Note: the PDK is modified. The flow below ran on IHP SG13G2 with a modified .lib file, in which the cells' delays, pin capacitances and power were randomly rescaled. The results are therefore not those of the original IHP SG13G2. The other PDK files (.lef, .gds, wire RC) are unchanged.

--- src/rtl/pipeline_hazard_ctrl.sv ---
// Hazard and sequencing controller for the 5-stage RV32 pipeline.
// Resolves memory freezes, branch redirects, multi-cycle mul/div waits and
// load-use hazards. It also keeps a saturating stall-cycle counter and a
// sticky mul/div timeout flag.
module pipeline_hazard_ctrl #(
  parameter int CNT_W      = 32,
  parameter int MD_TIMEOUT = 64
) (
  input  logic             clk_i,
  input  logic             rst_i,
  input  logic [4:0]       id_rs1_i,
  input  logic [4:0]       id_rs2_i,
  input  logic             id_uses_rs1_i,
  input  logic             id_uses_rs2_i,
  input  logic [4:0]       ex_rd_i,
  input  logic             ex_mem_read_i,
  input  logic             ex_branch_taken_i,
  input  logic             ex_md_start_i,
  input  logic             md_done_i,
  input  logic             dmem_busy_i,
  output logic             pc_write_o,
  output logic             if_id_write_o,
  output logic             if_id_flush_o,
  output logic             id_ex_flush_o,
  output logic             ex_hold_o,
  output logic [CNT_W-1:0] stall_count_o,
  output logic             md_timeout_o
);

  // The wait counter only has to reach MD_TIMEOUT-1.
  localparam int WC_W = (MD_TIMEOUT > 2) ? $clog2(MD_TIMEOUT) : 1;
  localparam logic [WC_W-1:0]  WC_LAST = WC_W'(MD_TIMEOUT - 1);
  localparam logic [CNT_W-1:0] CNT_MAX = '1;

  typedef enum logic {RUN, MD_WAIT} state_t;

  state_t            state_q, state_d;
  logic [WC_W-1:0]   wcnt_q, wcnt_d;
  logic [CNT_W-1:0]  stall_cnt_q;
  logic              timeout_q, timeout_d;
  logic              load_use;

  // Load in EX feeding a register that decode reads; x0 never creates a hazard.
  assign load_use = ex_mem_read_i && (ex_rd_i != 5'd0) &&
                    ((id_uses_rs1_i && (id_rs1_i == ex_rd_i)) ||
                     (id_uses_rs2_i && (id_rs2_i == ex_rd_i)));

  // Next-state logic and combinational pipeline controls.
  always_comb begin
    state_d       = state_q;
    wcnt_d        = wcnt_q;
    timeout_d     = timeout_q;
    pc_write_o    = 1'b1;
    if_id_write_o = 1'b1;
    if_id_flush_o = 1'b0;
    id_ex_flush_o = 1'b0;
    ex_hold_o     = 1'b0;
    if (rst_i) begin
      pc_write_o    = 1'b0;
      if_id_write_o = 1'b0;
      if_id_flush_o = 1'b1;
      id_ex_flush_o = 1'b1;
      state_d       = RUN;
      wcnt_d        = '0;
    end else begin
      case (state_q)
        RUN: begin
          wcnt_d = '0;
          if (dmem_busy_i) begin
            // Freeze everything; a taken branch stays in EX and redirects later.
            pc_write_o    = 1'b0;
            if_id_write_o = 1'b0;
            ex_hold_o     = 1'b1;
          end else if (ex_branch_taken_i) begin
            // Wrong-path instructions are squashed, so any load-use is moot.
            if_id_flush_o = 1'b1;
            id_ex_flush_o = 1'b1;
          end else if (ex_md_start_i && !md_done_i) begin
            pc_write_o    = 1'b0;
            if_id_write_o = 1'b0;
            ex_hold_o     = 1'b1;
            state_d       = MD_WAIT;
          end else if (load_use) begin
            // One bubble is enough; forwarding supplies the loaded value.
            pc_write_o    = 1'b0;
            if_id_write_o = 1'b0;
            id_ex_flush_o = 1'b1;
          end
        end
        MD_WAIT: begin
          pc_write_o    = 1'b0;
          if_id_write_o = 1'b0;
          ex_hold_o     = 1'b1;
          if (md_done_i) begin
            // Let the result leave EX on the done cycle.
            ex_hold_o = 1'b0;
            state_d   = RUN;
            wcnt_d    = '0;
          end else if (wcnt_q == WC_LAST) begin
            timeout_d = 1'b1;
            state_d   = RUN;
            wcnt_d    = '0;
          end else begin
            wcnt_d = wcnt_q + WC_W'(1);
          end
        end
        default: state_d = RUN;
      endcase
    end
  end

  // State, wait counter, sticky timeout flag and saturating stall counter.
  always_ff @(posedge clk_i or posedge rst_i) begin
    if (rst_i) begin
      state_q     <= RUN;
      wcnt_q      <= '0;
      timeout_q   <= 1'b0;
      stall_cnt_q <= '0;
    end else begin
      state_q   <= state_d;
      wcnt_q    <= wcnt_d;
      timeout_q <= timeout_d;
      if (!pc_write_o && (stall_cnt_q != CNT_MAX))
        stall_cnt_q <= stall_cnt_q + CNT_W'(1);
    end
  end

  assign stall_count_o = stall_cnt_q;
  assign md_timeout_o  = timeout_q;

endmodule

--- config.mk ---
export PLATFORM = ihp-sg13g2
export DESIGN_NAME = pipeline_hazard_ctrl
export DESIGN_NICKNAME = d
export VERILOG_FILES = /design/src/rtl/pipeline_hazard_ctrl.sv
export SDC_FILE = /design/constraint.sdc
export NUM_CORES = 1
export LEC_CHECK = 0
export BUFFER_PORTS_ARGS = -buffer_cell sg13g2_buf_2
export CORE_MARGIN = 17
export CORE_UTILIZATION = 35
export DETAILED_ROUTE_END_ITERATION = 16
export LIB_FILES = /design/modified/sg13g2_stdcell_typ_1p20V_25C.lib
export SLEW_MARGIN = 20
export SYNTH_ARGS = -nofsm -noshare
export SYNTH_HDL_FRONTEND = slang
export SYNTH_SLANG_ARGS = --single-unit
export TNS_END_PERCENT = 20
--- constraint.sdc ---
create_clock -name clk_i -period 3 [get_ports clk_i]
set_input_delay 0.6 -clock clk_i [delete_from_list [all_inputs] [get_ports clk_i]]
set_output_delay 0.6 -clock clk_i [all_outputs]
set_load 0.005 [all_outputs]
--- ihp-sg13g2_excerpts/config.mk ---
# From ihp-sg13g2/config.mk (excerpt)
# A value set with ?= is a default, which the design's own settings replace.
export DONT_USE_CELLS += \
sg13g2_lgcp_1 \
sg13g2_sighold \
sg13g2_slgcp_1 \
sg13g2_dfrbp_2
export CORE_MARGIN ?= 17.5
export PLACE_DENSITY ?= 0.65
export MIN_ROUTING_LAYER    ?= Metal2
export MAX_ROUTING_LAYER    ?= Metal5
--- ihp-sg13g2_excerpts/tech.lef ---
# From ihp-sg13g2/lef/sg13g2_tech.lef (excerpt)
LAYER Metal1
  TYPE ROUTING ;
  DIRECTION HORIZONTAL ;
  PITCH 0.42 ;
  WIDTH 0.16 ;
END Metal1
LAYER Metal2
  TYPE ROUTING ;
  DIRECTION VERTICAL ;
  PITCH 0.48 ;
  WIDTH 0.20 ;
END Metal2
LAYER Metal3
  TYPE ROUTING ;
  DIRECTION HORIZONTAL ;
  PITCH 0.42 ;
  WIDTH 0.20 ;
END Metal3
LAYER Metal4
  TYPE ROUTING ;
  DIRECTION VERTICAL ;
  PITCH 0.48 ;
  WIDTH 0.20 ;
END Metal4
LAYER Metal5
  TYPE ROUTING ;
  DIRECTION HORIZONTAL ;
  PITCH 0.42 ;
  WIDTH 0.20 ;
END Metal5
# From ihp-sg13g2/lef/sg13g2_stdcell.lef (excerpt)
SITE CoreSite
  CLASS CORE ;
  SIZE 0.48 BY 3.78 ;
END CoreSite
--- ihp-sg13g2_excerpts/setRC.tcl ---
# From ihp-sg13g2/setRC.tcl (excerpt)
# Resistance in kohm and capacitance in pF, per um of wire. Final timing uses extracted values instead.
set_layer_rc -layer Metal2 -resistance 2.53519E-03 -capacitance 1.69121E-04
set_layer_rc -layer Metal3 -resistance 1.54329E-03 -capacitance 1.82832E-04
set_layer_rc -layer Metal4 -resistance 6.31424E-04 -capacitance 1.66454E-04
set_layer_rc -layer Metal5 -resistance 6.84051E-04 -capacitance 8.57431E-05
set_wire_rc -signal -resistance 2.07259E-03 -capacitance 1.73072E-04
set_wire_rc -clock -resistance 2.48603E-03 -capacitance 1.44812E-04
--- ihp-sg13g2_excerpts/modified/cells.lib ---
/* modified .lib (not the original values) */
/* Excerpt of the modified library that the flow read. It holds, for a selection of cell families,
   the type with the most instances after synthesis (run 1). Some cells of the worst setup path
   after synthesis (run 1) are included. Delay tables are given for some arcs of that path, cut to
   the rows and columns near its slews and loads. Of an arc's conditions, only those that set its
   delay on the path are kept. The other tables are samples, cut to their first index points. Other
   cells, attributes and tables are omitted. */
/* /design/modified/sg13g2_stdcell_typ_1p20V_25C.lib (modified) */
library (sg13g2_stdcell_typ_1p20V_25C) {
  delay_model : table_lookup;
  capacitive_load_unit (1,pf);
  leakage_power_unit : "1pW";
  time_unit : "1ns";
  voltage_unit : "1V";
  nom_voltage : 1.2;
  power_lut_template (POWER_7x7ds1) {
    variable_1 : input_transition_time;
    variable_2 : total_output_net_capacitance;
  }
  lu_table_template (TIMING_DELAY_7x7ds1) {
    variable_1 : input_net_transition;
    variable_2 : total_output_net_capacitance;
  }
  power_lut_template (passive_POWER_7x1ds1) {
    variable_1 : input_transition_time;
  }
  cell (sg13g2_a21oi_1) {
    area : 9.072;
    cell_leakage_power : 283.903;
    pin (Y) {
      direction : "output";
      function : "!((A1*A2)+B1)";
      max_capacitance : 0.3;
      timing () {
        related_pin : "A1";
        timing_sense : negative_unate;
        timing_type : combinational;
        cell_rise (TIMING_DELAY_7x7ds1) {
          index_1 ("0.0186, 0.0966, 0.174");
          index_2 ("0.001, 0.0234, 0.039");
          values ( \
            "0.0351826, 0.134027, 0.201552", \
            "0.0544859, 0.158371, 0.226214", \
            "0.0650524, 0.178839, 0.247545" \
          );
        }
      }
    }
    pin (A1) {
      direction : "input";
      capacitance : 0.00259197;
    }
    pin (A2) {
      direction : "input";
      capacitance : 0.00262256;
    }
    pin (B1) {
      direction : "input";
      capacitance : 0.00247533;
    }
  }
  cell (sg13g2_and2_1) {
    area : 9.072;
    cell_leakage_power : 251.826;
    pin (X) {
      direction : "output";
      function : "(A*B)";
      max_capacitance : 0.3;
      timing () {
        related_pin : "A";
        timing_sense : positive_unate;
        timing_type : combinational;
        cell_rise (TIMING_DELAY_7x7ds1) {
          index_1 ("0.0186, 0.0966");
          index_2 ("0.001, 0.0234, 0.039");
          values ( \
            "0.0404415, 0.0824, 0.109059", \
            "0.0600772, 0.102629, 0.129242" \
          );
        }
      }
    }
    pin (A) {
      direction : "input";
      capacitance : 0.00279682;
    }
    pin (B) {
      direction : "input";
      capacitance : 0.00278973;
    }
  }
  cell (sg13g2_buf_1) {
    area : 7.2576;
    cell_leakage_power : 131.277;
    pin (X) {
      direction : "output";
      function : "A";
      max_capacitance : 0.3;
      timing () {
        related_pin : "A";
        timing_sense : positive_unate;
        timing_type : combinational;
        cell_rise (TIMING_DELAY_7x7ds1) {
          index_1 ("0.0186, 0.0966, 0.174");
          index_2 ("0.001, 0.0234, 0.039");
          values ( \
            "0.0352876, 0.0818736, 0.112813", \
            "0.0589118, 0.105952, 0.136941", \
            "0.0736895, 0.121253, 0.152184" \
          );
        }
      }
    }
    pin (A) {
      direction : "input";
      capacitance : 0.00201442;
    }
  }
  cell (sg13g2_dfrbpq_1) {
    area : 48.9888;
    cell_leakage_power : 775.984;
    pin (Q) {
      direction : "output";
      function : "IQ";
      max_capacitance : 0.3;
      timing () {
        related_pin : "CLK";
        timing_sense : non_unate;
        timing_type : rising_edge;
        cell_rise (TIMING_DELAY_7x7ds1) {
          index_1 ("0.0186, 0.0966");
          index_2 ("0.001, 0.0234");
          values ( \
            "0.162564, 0.230418", \
            "0.201638, 0.27009" \
          );
        }
      }
    }
    pin (CLK) {
      direction : "input";
      capacitance : 0.0026035;
      internal_power () {
        rise_power (passive_POWER_7x1ds1) {
          index_1 ("0.0186, 0.0966, 0.174");
          values ( \
            "0.0115991, 0.0111935, 0.0112212" \
          );
        }
      }
    }
    pin (D) {
      direction : "input";
      capacitance : 0.00133444;
    }
    pin (RESET_B) {
      direction : "input";
      capacitance : 0.00478146;
    }
    ff (IQ,IQN) {
      clear : "RESET_B'";
      clocked_on : "CLK";
      next_state : "D";
    }
  }
  cell (sg13g2_inv_1) {
    area : 5.4432;
    cell_leakage_power : 76.2339;
    pin (Y) {
      direction : "output";
      function : "!(A)";
      max_capacitance : 0.3;
      timing () {
        related_pin : "A";
        timing_sense : negative_unate;
        timing_type : combinational;
        cell_rise (TIMING_DELAY_7x7ds1) {
          index_1 ("0.0186, 0.0966, 0.174");
          index_2 ("0.18, 0.3");
          values ( \
            "0.56999, 0.934441", \
            "0.619903, 0.983632", \
            "0.665411, 1.03028" \
          );
        }
      }
    }
    pin (A) {
      direction : "input";
      capacitance : 0.00243733;
    }
  }
  cell (sg13g2_mux2_1) {
    area : 18.144;
    cell_leakage_power : 485.288;
    pin (X) {
      direction : "output";
      function : "(!S*A0)+(S*A1)";
      max_capacitance : 0.3;
      timing () {
        related_pin : "A0";
        timing_sense : positive_unate;
        timing_type : combinational;
        cell_rise (TIMING_DELAY_7x7ds1) {
          index_1 ("0.0186, 0.0966");
          index_2 ("0.001, 0.0234, 0.039");
          values ( \
            "0.0902045, 0.170837, 0.221519", \
            "0.130753, 0.211765, 0.262558" \
          );
        }
      }
    }
    pin (A0) {
      direction : "input";
      capacitance : 0.00225225;
    }
    pin (A1) {
      direction : "input";
      capacitance : 0.00233653;
    }
    pin (S) {
      direction : "input";
      capacitance : 0.00409075;
    }
  }
  cell (sg13g2_nand4_1) {
    area : 10.8864;
    cell_leakage_power : 151.093;
    pin (Y) {
      direction : "output";
      function : "!(A*B*C*D)";
      max_capacitance : 0.3;
      timing () {
        related_pin : "A";
        timing_sense : negative_unate;
        timing_type : combinational;
        cell_rise (TIMING_DELAY_7x7ds1) {
          index_1 ("0.0186, 0.0966, 0.174");
          index_2 ("0.001, 0.0234, 0.039");
          values ( \
            "0.0258917, 0.0862148, 0.12729", \
            "0.049899, 0.127298, 0.169613", \
            "0.061818, 0.16006, 0.207094" \
          );
        }
      }
      internal_power () {
        related_pin : "D";
        rise_power (POWER_7x7ds1) {
          index_1 ("0.0186, 0.0966, 0.174");
          index_2 ("0.001, 0.0234, 0.039");
          values ( \
            "0.00184599, 0.00181634, 0.00181422", \
            "0.00168607, 0.00175054, 0.0017102", \
            "0.00170397, 0.00170652, 0.00172654" \
          );
        }
      }
    }
    pin (A) {
      direction : "input";
      capacitance : 0.00246909;
    }
    pin (B) {
      direction : "input";
      capacitance : 0.00258889;
    }
    pin (C) {
      direction : "input";
      capacitance : 0.002605;
    }
    pin (D) {
      direction : "input";
      capacitance : 0.00257943;
    }
  }
  cell (sg13g2_nor2_1) {
    area : 7.2576;
    cell_leakage_power : 116.922;
    pin (Y) {
      direction : "output";
      function : "!(A+B)";
      max_capacitance : 0.3;
      timing () {
        related_pin : "A";
        timing_sense : negative_unate;
        timing_type : combinational;
        cell_rise (TIMING_DELAY_7x7ds1) {
          index_1 ("0.0186, 0.0966, 0.174");
          index_2 ("0.001, 0.0234, 0.039");
          values ( \
            "0.0415284, 0.171188, 0.260069", \
            "0.0649545, 0.202, 0.29118", \
            "0.0776833, 0.228884, 0.319202" \
          );
        }
      }
    }
    pin (A) {
      direction : "input";
      capacitance : 0.00237173;
    }
    pin (B) {
      direction : "input";
      capacitance : 0.00227687;
    }
  }
  cell (sg13g2_o21ai_1) {
    area : 9.072;
    cell_leakage_power : 263.411;
    pin (Y) {
      direction : "output";
      function : "!((A1+A2)*B1)";
      max_capacitance : 0.3;
      timing () {
        related_pin : "B1";
        timing_sense : negative_unate;
        timing_type : combinational;
        when : "(!A1 * A2)";
        cell_fall (TIMING_DELAY_7x7ds1) {
          index_1 ("0.6408, 1.263, 2.5074");
          index_2 ("0.001, 0.0234");
          values ( \
            "0.0672317, 0.231301", \
            "0.0827626, 0.304599", \
            "0.0990812, 0.396313" \
          );
        }
      }
    }
    pin (A1) {
      direction : "input";
      capacitance : 0.00374242;
    }
    pin (A2) {
      direction : "input";
      capacitance : 0.00370807;
    }
    pin (B1) {
      direction : "input";
      capacitance : 0.00356269;
    }
  }
  cell (sg13g2_or4_1) {
    area : 14.5152;
    cell_leakage_power : 174.994;
    pin (X) {
      direction : "output";
      function : "(A+B+C+D)";
      max_capacitance : 0.3;
      timing () {
        related_pin : "A";
        timing_sense : positive_unate;
        timing_type : combinational;
        cell_rise (TIMING_DELAY_7x7ds1) {
          index_1 ("0.0186, 0.0966");
          index_2 ("0.001, 0.0234");
          values ( \
            "0.0493115, 0.100149", \
            "0.0807599, 0.131486" \
          );
        }
      }
    }
    pin (A) {
      direction : "input";
      capacitance : 0.00196677;
    }
    pin (B) {
      direction : "input";
      capacitance : 0.00189783;
    }
    pin (C) {
      direction : "input";
      capacitance : 0.00187294;
    }
    pin (D) {
      direction : "input";
      capacitance : 0.00181054;
    }
  }
  cell (sg13g2_xnor2_1) {
    area : 14.5152;
    cell_leakage_power : 255.145;
    pin (Y) {
      direction : "output";
      function : "!(A^B)";
      max_capacitance : 0.3;
      timing () {
        related_pin : "A";
        timing_sense : non_unate;
        timing_type : combinational;
        cell_rise (TIMING_DELAY_7x7ds1) {
          index_1 ("0.0186, 0.0966, 0.174");
          index_2 ("0.001, 0.0234, 0.039");
          values ( \
            "0.0500444, 0.171502, 0.254239", \
            "0.0753828, 0.201096, 0.284169", \
            "0.0911234, 0.226658, 0.310448" \
          );
        }
      }
      internal_power () {
        related_pin : "B";
        rise_power (POWER_7x7ds1) {
          index_1 ("0.0186, 0.0966, 0.174");
          index_2 ("0.001, 0.0234, 0.039");
          values ( \
            "0.00922741, 0.00918906, 0.00897971", \
            "0.00883627, 0.00901914, 0.0089747", \
            "0.00884274, 0.00903531, 0.00897152" \
          );
        }
      }
    }
    pin (A) {
      direction : "input";
      capacitance : 0.00494718;
    }
    pin (B) {
      direction : "input";
      capacitance : 0.00447771;
    }
  }
}
(results with the modified .lib)
# After elaboration in Yosys (flattened, before gate mapping)
# Index checks and enable logic that the tools add are counted.
# W data, S select, Z words.
[word_totals]
ff_bits = 40
latch_bits = 0
ramBits = 0
rom_bits = 0
inputBits = 24
output_inout_bits = 38
word_cells = 55
mem_count = 0
[op_classes]
addsub = 2
multipliers = 0
div = 0
n_lt_le_gt_ge = 0
n_eq_ne = 4
shift = 0
muxes = 31
bitwise = 3
n_reduce_logical = 11
[op_table]
columns = ["cell", "count"]
rows = [
  ["$add A32 B1 Y32 const B", 1],
  ["$ne A32 B32 Y1 const B", 1],
  ["$mux W1", 24],
  ["$mux W6", 3],
  ["$pmux W6 S2", 1],
  ["$eq A5 B5 Y1", 2],
  ["$add A6 B1 Y6 const B", 1],
  ["$eq A6 B6 Y1 const B", 1],
  ["$logic_and A1 B1 Y1", 6],
  ["$pmux W1 S2", 3],
  ["$reduce_bool A5 Y1", 1],
  ["$reduce_and A4 Y1", 1],
  ["$not A1 Y1", 3],
  ["$logic_not A1 Y1", 2],
  ["$logic_or A1 B1 Y1", 1],
]

# Longest topological paths before layout
# Gate-level depths: netlist (run 1).
[logic_depth]
depth_word = 12
mapped_depth = 8
ltp_nobuf = 6

# Least setup slack after synthesis (run 1)
# OpenSTA, ideal clock, no wires.
[synth_path]
kind = "input to output"
startpoint = "input rst_i"
endpoint = "output id_ex_flush_o"
arrival_time_ns = 1.311
required_time_ns = 2.400
slack_ns = 1.089
cell_stages = 2
n_path_buf = 0
cell_sequence = "inv_1 o21ai_1"
[synth_via]
elab_chain_len = 1
[synth_rtl]
columns = ["item", "line_no", "text"]
rows = [
  ["start: declaration", "10", "input logic rst_i,"],
  ["$mux W1", "58", "if (rst_i) begin"],
  ["end: declaration", "24", "output logic id_ex_flush_o,"],
]
# No other way between the ends.

# Worst setup path after layout (run 1)
[layout_path]
startpoint = "input ex_rd_i[0]"
endpoint = "output pc_write_o"
[layout_via]
elab_chain_len = 10
word_cells_on_any_way = 14
cone_classes = "2 x eq/ne; 6 x mux; 6 x reduce/logical"
[layout_rtl]
columns = ["item", "line_no", "text"]
rows = [
  ["start: declaration", "15", "input logic [4:0] ex_rd_i,"],
  ["$eq A5 B5 Y1, on equally long branches", "45, 46", ""],
  ["$logic_and A1 B1 Y1, on equally long branches", "45, 46", ""],
  ["$logic_or A1 B1 Y1", "45", "((id_uses_rs1_i && (id_rs1_i == ex_rd_i)) ||"],
  ["$logic_and A1 B1 Y1 *", "44", "assign load_use = ex_mem_read_i && (ex_rd_i != 5'd0) &&"],
  ["$mux W1 *", "83", "end else if (load_use) begin"],
  ["$mux W1 *", "78", "end else if (ex_md_start_i && !md_done_i) begin"],
  ["$mux W1 *", "74", "end else if (ex_branch_taken_i) begin"],
  ["$mux W1 *", "69", "if (dmem_busy_i) begin"],
  ["$pmux W1 S2 *", "66", "case (state_q)"],
  ["$mux W1 *", "58", ""],
  ["end: declaration", "21", "output logic pc_write_o,"],
]
# Mark *: on every way between the ends. The rest lies on a longest branch, timed or not.

# Cells and area after synthesis (run 1), for the excerpt's cell types
[synth_cell_usage]
columns = ["lib_cell", "count", "total_area_um2"]
rows = [
  ["dfrbpq_1", 40, 1959.6],
  ["xnor2_1", 21, 304.8],
  ["nor2_1", 17, 123.4],
  ["nand4_1", 16, 174.2],
  ["and2_1", 13, 117.9],
  ["inv_1", 12, 65.3],
  ["a21oi_1", 11, 99.8],
  ["buf_1", 8, 58.1],
  ["o21ai_1", 7, 63.5],
  ["mux2_1", 1, 18.1],
  ["or4_1", 1, 14.5],
  ["types not in the excerpt (14)", 71, 800.0],
  ["total", 218, 3799.2],
]

# Worst setup path after synthesis (run 1), arc by arc
# OpenSTA, ideal clock, no wires.
[synth_launch]
kind = "input to output"
port_arrival_ns = 0.6000
[synth_path_arcs]
columns = ["lib_cell", "arc", "edges", "input_slew_ns", "load_pF", "arc_delay_ns"]
rows = [
  ["inv_1", "A -> Y", "fall -> rise", 0.0000, 0.1953, 0.6046],
  ["o21ai_1", "B1 -> Y", "rise -> fall", 0.8700, 0.0050, 0.1060],
]
[synth_capture]
arrival_time_ns = 1.3106
required_time_ns = 2.4000
slack_ns = 1.0894

(results with the modified .lib)
==> results.py, run 1 <==
metrics = {
    "critical_path": {
        "slowest_delay_ps": 210,
        "r2r_start": "stall_count_o[11]",
        "worstSetupPathType": "input pin to output port",
        "end_kind": "output port",
        "crit_fanout": 7,
        "cp_data_required_time_ps": 2400,
        "crit_slowest_cell": "o21ai_1",
        "crit_chain": "buf_2 -> xor2_1 -> nor4_1 -> a22oi_1 -> o21ai_1 -> inv_1 -> buf_2",
        "rrSetupSlack_ps": 1500,
        "path_buf_inv": 3,
        "cp_top_family": "compound AO/OA/AOI/OAI gates",
        "worstReg2RegEnd": "stall_count_o[22]",
        "arrival_ps": 1400,
        "rr_worst_depth": 6,
        "worstSetupStartpointType": "input pin",
        "cpMostUsedCell": "buf_2",
    },
    "sta": {
        "hold_viol_final": 0,
        "rsz0062_at_grt": "no",
        "relSlewSlack_pct": 86.6,
        "setup_ws_ps": 1000,
        "slew_viol_final": 0,
        "period_minus_slack_ps": 2000,
        "tns_ps": 0,
        "finalClockSkew_ps": 2.08,
        "whs_ps": 279,
        "fanout_violations": 0,
        "setup_violations": 0,
        "finalCritPeriodShare_pct": 66.6,
        "fmax_mhz": 501,
        "tightestPinTransition_ps": 335,
    },
    "power": {
        "ir_worst_vdd_mv": 1.88,
        "p_leak_nw": 544,
        "cellPowerDensity_nw_per_um2": 264,
    },
    "floorplan": {
        "die_w_um": 138,
        "core_um2": 10600,
        "rows": 27,
        "ios": 62,
        "start_util_pct": 35.9,
        "die-height_um": 138,
        "tap_cells": 0,
        "die_area_um2": 19100,
    },
    "clocking": {
        "root_buffer": "buf_4",
        "ctsHoldBuffers": 0,
        "numCtsBuffers": 9,
        "cts_max_level": 3,
        "cts_tree": "done",
        "clockBufferDepth": 2,
        "cts_resized": 0,
        "clk_pin_slew_ps": 30,
        "post-cts-setup-buffers": 0,
        "clock_sinks": 40,
        "clk_latency_ps": 150,
    },
    "yosys": {
        "synth_area_um2": 3800,
        "yosysSeqAreaShare_pct": 51.6,
        "syn-instance-count": 218,
        "yosysUniqueCellTypes": 25,
        "yosysMostFrequentCell": "dfrbpq_1",
        "postSynthAreaPerCell_um2": 17.4,
        "synthFlopType": "dfrbpq_1",
        "synthTopCellsByArea": "dfrbpq_1 (52%), xnor2_1 (8.0%), xor2_1 (5.3%), nand4_1 (4.6%), and4_1 (4.2%)",
        "synth_top_area_share_pct": 51.6,
        "yosys.area.top_type": "dfrbpq_1",
        "ys_seq_elements": 40,
        "yosys_warnings": 1,
        "yosys-top-cells-count": "dfrbpq_1 (40), xnor2_1 (21), nor2_1 (17), nand4_1 (16)",
        "syn-num-nets": 242,
    },
    "worst_hold_path": {
        "hold_class": "register to register",
        "whs_path_depth": 2,
        "min_from": "md_timeout_o",
        "holdPathEnd": "md_timeout_o",
    },
    "global_routing": {
        "grt_pass1_wl_mm": 11.3,
        "grt_max_degree": 9,
        "grtUsageTotal_pct": 5.20,
        "grt_pass1_vias": 1888,
        "antenna_found_initial": 0,
        "overflow": 0,
    },
    "detailed_routing": {
        "initialDrtViolationCount": 115,
        "routed_wl_mm": 7.03,
        "drc_errors": 0,
        "avgRoutedWirePerCell_um": 24.0,
        "drtAntennaViolNets": 0,
        "firstDrtPassIters": 4,
        "num_vias": 1740,
        "viasPerCell": 5.94,
    },
    "run": {
        "drv_cap": 0,
    },
    "final_layout": {
        "fillCellCount": 656,
        "stdcell_count": 293,
        "drive_gt1_share_pct": 24.6,
        "antenna_cells": 0,
        "fin_nets": 319,
        "syn_to_final_growth_pct": 19.0,
    },
    "place": {
        "hpwl_mm": 5.53,
        "dpl_worst_slack_ps": 953,
        "gp_congestion": 0.576,
        "place_inst": 284,
        "io_buffer_count": 61,
    },
    "run_status": {
        "outcome": "complete, no violations",
    },
}
cells in the final DEF, fill, tap and decap left out:
cell type	instances
or4_1	1
buf_2	61
dfrbpq_1	40
nor3_2	1
o21ai_1	7
nor2_1	17
a21o_1	1
nand3_1	14
mux2_1	1
nand2b_1	2
and3_1	2
and4_1	11
nor2b_1	4
nand4_1	16
buf_1	13
xnor2_1	21
a22oi_1	4
a21oi_1	11
inv_1	12
or2_1	1
nor3_1	5
nor4_1	3
buf_4	9
nor2b_2	1
nand2_1	8
and2_1	13
xor2_1	14
worst register-to-register path, stage by stage (launching register included):
cell and delay [ps]:
dfrbpq_1 240, nand4_1 190, nor3_2 170, nand4_1 340, nor2_1 220, and4_1 140
xor2_1 80
layer usage:
metal   routed length (um)  global-route usage (%)
Metal2                3510                    12.2
Metal3                3500                    9.00
Metal4                  23                       0
Metal5                   0                       0
per-stage QoR:
stage / total power, mW / util [%] / area (um^2)
CTS: 1.20 / 42.7 / 4520
global placement: 0.987 / 41.5 / 4390
detailed placement: 0.987 / 41.5 / 4390
floorplan: 0.918 / - / 3800
global route: 1.24 / 42.7 / 4520
finish: 1.19 / 42.7 / 4520
final cells by class:
cell class,count,area (um^2),area share (%)
inverter,12,65.3,1.45
sequential,40,1960,43.4
clock buffer,9,131,2.89
timing repair buffer,74,648,14.3
multi-input combinational,158,1720,38.0
kinds of logic (layout without fill, tap and decap cells):
| kind of cell | count (synthesis) | after routing | synth area share, % |
|---|---|---|---|
| AND/OR/NAND/NOR | 99 | 99 | 25.6 |
| flip-flops | 40 | 40 | 51.6 |
| XOR/XNOR | 35 | 35 | 13.4 |
| AO/OA/AOI/OAI | 23 | 23 | 5.77 |
| buffers and inverters | 20 | 95 | 3.25 |
| multiplexers | 1 | 1 | 0.478 |
state kept, by name, indices dropped and copies added (netlist names):
register	count
stall_count_o	32
wcnt_q	6
md_timeout_o	1
state_q	1
power breakdown:
part	switching, mW	internal (mW)
registers	0.0314	0.821
clock network	0.105	0.109
logic	0.0509	0.0739
total	0.188	1.00
worst max-delay path by stage:
stage	start	endpoint	slack, ps	cells past startpoint
floorplan	rst_i	id_ex_flush_o	1090	2
global placement	ex_rd_i[0]	if_id_write_o	1000	7
detailed placement	ex_rd_i[0]	pc_write_o	950	7
CTS	ex_rd_i[0]	pc_write_o	950	7
global route	ex_rd_i[0]	pc_write_o	880	7
finish	ex_rd_i[0]	pc_write_o	1000	7
No activity file was read; power rests on OpenSTA's default activity.
==> run 2, diff against run 1 <==
==> constraint.sdc (replaced) <==
create_clock -name clk_i -period 1.9 [get_ports clk_i]
set_input_delay 0.38 -clock clk_i [delete_from_list [all_inputs] [get_ports clk_i]]
set_output_delay 0.38 -clock clk_i [all_outputs]
set_load 0.005 [all_outputs]
(results with the modified .lib)
==> run 2 against run 1 <==
  * Sequential power up 58%
  * Combinational power increased by 56%
  * First-iteration DRC count stayed put
  * Utilization increased by 0.069 points
  * Clock-buffer cell count unchanged
  * Global-route usage hardly changed
  * Design area grew 0.16%
  * Total power is 58% higher
  * Sequential cell count is the same
  * Sequential share of layout area is 0.070 points lower
  * Critical endpoint unchanged
  * Highest routed layer unchanged
==> results.py, run 2 (synthesis gave the netlist of run 1 again) <==
metrics = {
    "place": {
        "gp_congestion": 0.581,
        "io_buffer_count": 61,
        "hpwl_mm": 5.61,
        "place_inst": 285,
        "dpl_worst_slack_ps": 306,
    },
    "detailed_routing": {
        "avgRoutedWirePerCell_um": 24.0,
        "viasPerCell": 5.85,
        "firstDrtPassIters": 4,
        "routed_wl_mm": 7.06,
        "drtAntennaViolNets": 0,
        "initialDrtViolationCount": 115,
        "drc_errors": 0,
        "num_vias": 1720,
    },
    "critical_path": {
        "worstSetupStartpointType": "input pin",
        "cp_data_required_time_ps": 1520,
        "end_kind": "output port",
        "arrival_ps": 1170,
        "r2r_start": "stall_count_o[11]",
        "setup.worst_path.start": "ex_rd_i[0]",
        "worstSetupPathType": "input pin to output port",
        "rrSetupSlack_ps": 580,
        "crit_fanout": 7,
    },
    "sta": {
        "finalCritPeriodShare_pct": 81.8,
        "fanout_violations": 0,
        "tightestPinTransition_ps": 226,
        "slew_viol_final": 0,
        "relSlewSlack_pct": 91.0,
        "rsz0062_at_grt": "no",
        "hold_viol_final": 0,
        "fmax_mhz": 644,
        "finalClockSkew_ps": 3.49,
        "setup_violations": 0,
        "whs_ps": 279,
        "period_minus_slack_ps": 1550,
        "tns_ps": 0,
        "setup_ws_ps": 346,
    },
    "global_routing": {
        "antenna_found_initial": 0,
        "gr-usage-metal2_pct": 12.5,
        "use_metal4_pct": 0,
        "grt_busiest_layer": "Metal2",
        "grt_pass1_vias": 1798,
        "grt_max_degree": 9,
        "grt_pass1_wl_mm": 11.1,
        "overflow": 0,
        "use_metal3_pct": 8.82,
        "grtUsageTotal_pct": 5.22,
    },
    "floorplan": {
        "rows": 27,
        "tap_cells": 0,
        "die_w_um": 138,
        "die-height_um": 138,
        "ios": 62,
        "start_util_pct": 35.9,
        "die_area_um2": 19100,
        "core_um2": 10600,
    },
    "power": {
        "p_leak_nw": 540,
        "cellPowerDensity_nw_per_um2": 416,
        "ir_worst_vdd_mv": 4.55,
    },
    "clocking": {
        "numCtsBuffers": 9,
        "ctsHoldBuffers": 0,
        "clk_latency_ps": 150,
        "cts_tree": "done",
        "clock_sinks": 40,
        "post-cts-setup-buffers": 0,
        "cts_max_level": 3,
        "clockBufferDepth": 2,
        "cts_resized": 0,
        "clk_pin_slew_ps": 30,
        "root_buffer": "buf_4",
    },
    "final_layout": {
        "fin_nets": 320,
        "layout_common_cells": "buf_2 (61), dfrbpq_1 (40), xnor2_1 (21), nor2_1 (17), nand4_1 (16)",
        "drive_gt1_share_pct": 24.5,
        "stdcell_count": 294,
        "largest_reg_flops": 32,
        "antenna_cells": 0,
        "syn_to_final_growth_pct": 19.1,
        "layout_commonest_cell": "buf_2",
    },
    "worst_hold_path": {
        "hold_class": "register to register",
        "min_from": "stall_count_o[24]",
    },
    "run_status": {
        "outcome": "complete, no violations",
    },
    "run": {
        "drv_cap": 0,
    },
}
## run 2: per-layer routing
metal   share of wire, %  wire (um)
Metal5                 0          0
Metal2                51       3580
Metal3                49       3460
Metal4              0.35         25
## run 2: area by class of cell
class / instances / area [um^2]
Clock buffer: 9 / 131
Fill cell: 661 / 6050
Inverter: 12 / 65.3
Multi-Input combinational cell: 158 / 1720
Sequential cell: 40 / 1960
Timing Repair Buffer: 75 / 655
## run 2: power breakdown
part	switching (mW)	internal, mW
sequential	0.0513	1.30
combinational	0.0787	0.117
clock	0.168	0.172
total	0.298	1.59
## run 2: path summary, 6_finish.rpt
kind,to,cells past startpoint
min in group asynchronous,state_q,2
max,pc_write_o,7
min reg2reg,stall_count_o[24],2
max reg2reg,stall_count_o[22],7
max in group asynchronous,stall_count_o[29],4
min,stall_count_o[24],2
## run 2: critical path, stage by stage
cell and delay, ps:
buf_2 50, xor2_1 90, nor4_1 150, a22oi_1 90, o21ai_1 200, inv_1 130
buf_2 80
## run 2: per-stage QoR
| step | power, mW | util, % | instance area, um^2 |
|---|---|---|---|
| floorplan | 1.45 | - | 3800 |
| global placement | 1.56 | 41.5 | 4400 |
| detailed placement | 1.56 | 41.5 | 4400 |
| CTS | 1.90 | 42.8 | 4530 |
| global route | 1.96 | 42.8 | 4530 |
| finish | 1.88 | 42.8 | 4530 |
==> run 3, diff against run 2 <==
==> constraint.sdc (replaced) <==
create_clock -name clk_i -period 1.25 [get_ports clk_i]
set_input_delay 0.25 -clock clk_i [delete_from_list [all_inputs] [get_ports clk_i]]
set_output_delay 0.25 -clock clk_i [all_outputs]
set_load 0.005 [all_outputs]
(results with the modified .lib)
==> run 3 against run 2 <==
  * Combinational power rose by 61%
  * Worst setup slack got worse by 270 ps
  * Utilization grew 2.3 points
  * Sequential cell count unchanged
==> results.py, run 3 (synthesis gave the netlist of run 1 again) <==
metrics = {
    "floorplan": {
        "die_area_um2": 19100,
        "rows": 27,
        "core_um2": 10600,
        "tap_cells": 0,
        "ios": 62,
        "die_w_um": 138,
        "start_util_pct": 35.9,
        "die-height_um": 138,
    },
    "global_routing": {
        "antenna_found_initial": 0,
        "grt_pass1_wl_mm": 12.0,
        "grt_busiest_layer": "Metal2",
        "grt_max_degree": 9,
        "gr-usage-metal2_pct": 13.5,
        "use_metal3_pct": 9.31,
        "grtUsageTotal_pct": 5.57,
        "grt_pass1_vias": 1930,
        "overflow": 0,
        "use_metal4_pct": 0,
    },
    "critical_path": {
        "path_buf_inv": 5,
        "arrival_ps": 930,
        "cp_data_required_time_ps": 1000,
        "crit_chain": "buf_2 -> xor2_1 -> nor4_2 -> a22oi_1 -> o21ai_1 -> buf_4 -> buf_8 -> inv_1 -> buf_2",
        "cpMostUsedCell": "buf_2",
        "crit_fanout": 8,
        "worstSetupPathType": "input pin to output port",
        "end_kind": "output port",
        "crit_slowest_cell": "nor4_2",
        "cp_top_family": "buffers and inverters",
        "slowest_delay_ps": 140,
        "worstSetupStartpointType": "input pin",
    },
    "final_layout": {
        "multiInputGateArea_um2": 1750,
        "fillCellCount": 666,
        "regArea_um2": 1960,
        "largest_reg_flops": 32,
        "antenna_cells": 0,
        "fin_nets": 344,
        "drive_gt1_share_pct": 26.4,
        "layout_common_cells": "buf_2 (67), dfrbpq_1 (40), buf_1 (30), xnor2_1 (21)",
        "final_core_util_pct": 45.1,
        "syn_to_final_growth_pct": 25.6,
        "layout_commonest_cell": "buf_2",
    },
    "sta": {
        "fmax_mhz": 850,
        "tightestPinTransition_ps": 160,
        "tns_ps": 0,
        "hold_viol_final": 0,
        "fanout_violations": 0,
        "slew_viol_final": 0,
        "setup_violations": 0,
        "finalCritPeriodShare_pct": 94.2,
        "relSlewSlack_pct": 93.6,
        "finalClockSkew_ps": 3.39,
        "period_minus_slack_ps": 1180,
    },
    "clocking": {
        "clk_pin_slew_ps": 30,
        "numCtsBuffers": 9,
        "root_buffer": "buf_4",
        "clock_sinks": 40,
        "clockBufferDepth": 2,
        "ctsHoldBuffers": 0,
        "cts_max_level": 3,
        "cts_tree": "done",
        "clk_latency_ps": 150,
    },
    "detailed_routing": {
        "routed_wl_mm": 7.43,
        "firstDrtPassIters": 4,
        "drtAntennaViolNets": 0,
        "drc_errors": 0,
        "viasPerCell": 5.74,
        "avgRoutedWirePerCell_um": 23.4,
        "num_vias": 1825,
        "initialDrtViolationCount": 68,
    },
    "power": {
        "cellPowerDensity_nw_per_um2": 603,
        "p_leak_nw": 517,
        "ir_worst_vdd_mv": 5.68,
    },
    "place": {
        "hpwl_mm": 5.91,
        "gp_congestion": 0.573,
        "io_buffer_count": 61,
    },
    "run": {
        "drv_cap": 0,
    },
    "worst_hold_path": {
        "hold_class": "register to register",
    },
    "run_status": {
        "outcome": "complete, no violations",
    },
}
## run 3: cell count changes in the layout (fill, tap and decap cells not counted)
cell	change
nor2_1	-1
nor4_1	-3
nor2_2	+1
buf_8	+1
buf_4	+1
buf_1	+16
nor4_2	+3
buf_2	+6
## run 3: where the power goes
part           internal (mW)  switching (mW)
logic                  0.188           0.125
registers               1.97          0.0761
clock network          0.262           0.254
total                   2.42           0.454
## run 3: routing by layer
layer | wire, um | vias up
Metal1 | - | 995
Metal5 | 7 | -
Metal2 | 3810 | 801
Metal4 | 76 | 2
Metal3 | 3540 | 27
## run 3: layout make-up
class | count | area share, %
Sequential cell | 40 | 41.1
Clock buffer | 9 | 2.74
Multi-Input combinational cell | 158 | 36.7
Timing Repair Buffer | 99 | 18.1
Inverter | 12 | 1.37
## run 3: stage by stage
stage | hold slack, ps | std cells | cell area (um^2) | power, mW | setup slack, ps
after global placement | 270 | 302 | 4550 | 2.37 | 37.0
final | 275 | 318 | 4770 | 2.88 | 73.1
after CTS | 264 | 311 | 4680 | 2.91 | 26.6
after floorplan | 262 | 218 | 3800 | 2.20 | 39.4
after global routing | 264 | 318 | 4770 | 3.00 | -16.6
after detailed placement | 269 | 302 | 4550 | 2.38 | 18.0
## run 3: path summary, 6_finish.rpt
| check | startpoint | to | slack [ps] | depth (start not counted) |
|---|---|---|---|---|
| max | ex_rd_i[3] | pc_write_o | 70 | 9 |
| min | md_timeout_o | md_timeout_o | 280 | 2 |
| max reg2reg | stall_count_o[8] | stall_count_o[29] | 100 | 8 |
| min reg2reg | md_timeout_o | md_timeout_o | 280 | 2 |
| max in group asynchronous | rst_i | wcnt_q[0] | 540 | 4 |
| min in group asynchronous | rst_i | wcnt_q[5] | 390 | 2 |
## run 3: timing repair
| action | 4_1_cts | 5_1_grt |
|---|---|---|
| setup buffers | 0 | 7 |
| resized for setup | 0 | 4 |
| endpoints found under the setup margin | 0 | 25 |
## run 3: worst reg2reg max path, stage by stage, from the launching register on
cell and delay [ps]:
dfrbpq_1 180, nand4_1 100, buf_2 70, nor3_2 90, nand4_1 110, buf_1 110
nor2b_2 90, nand3_1 100, mux2_1 170
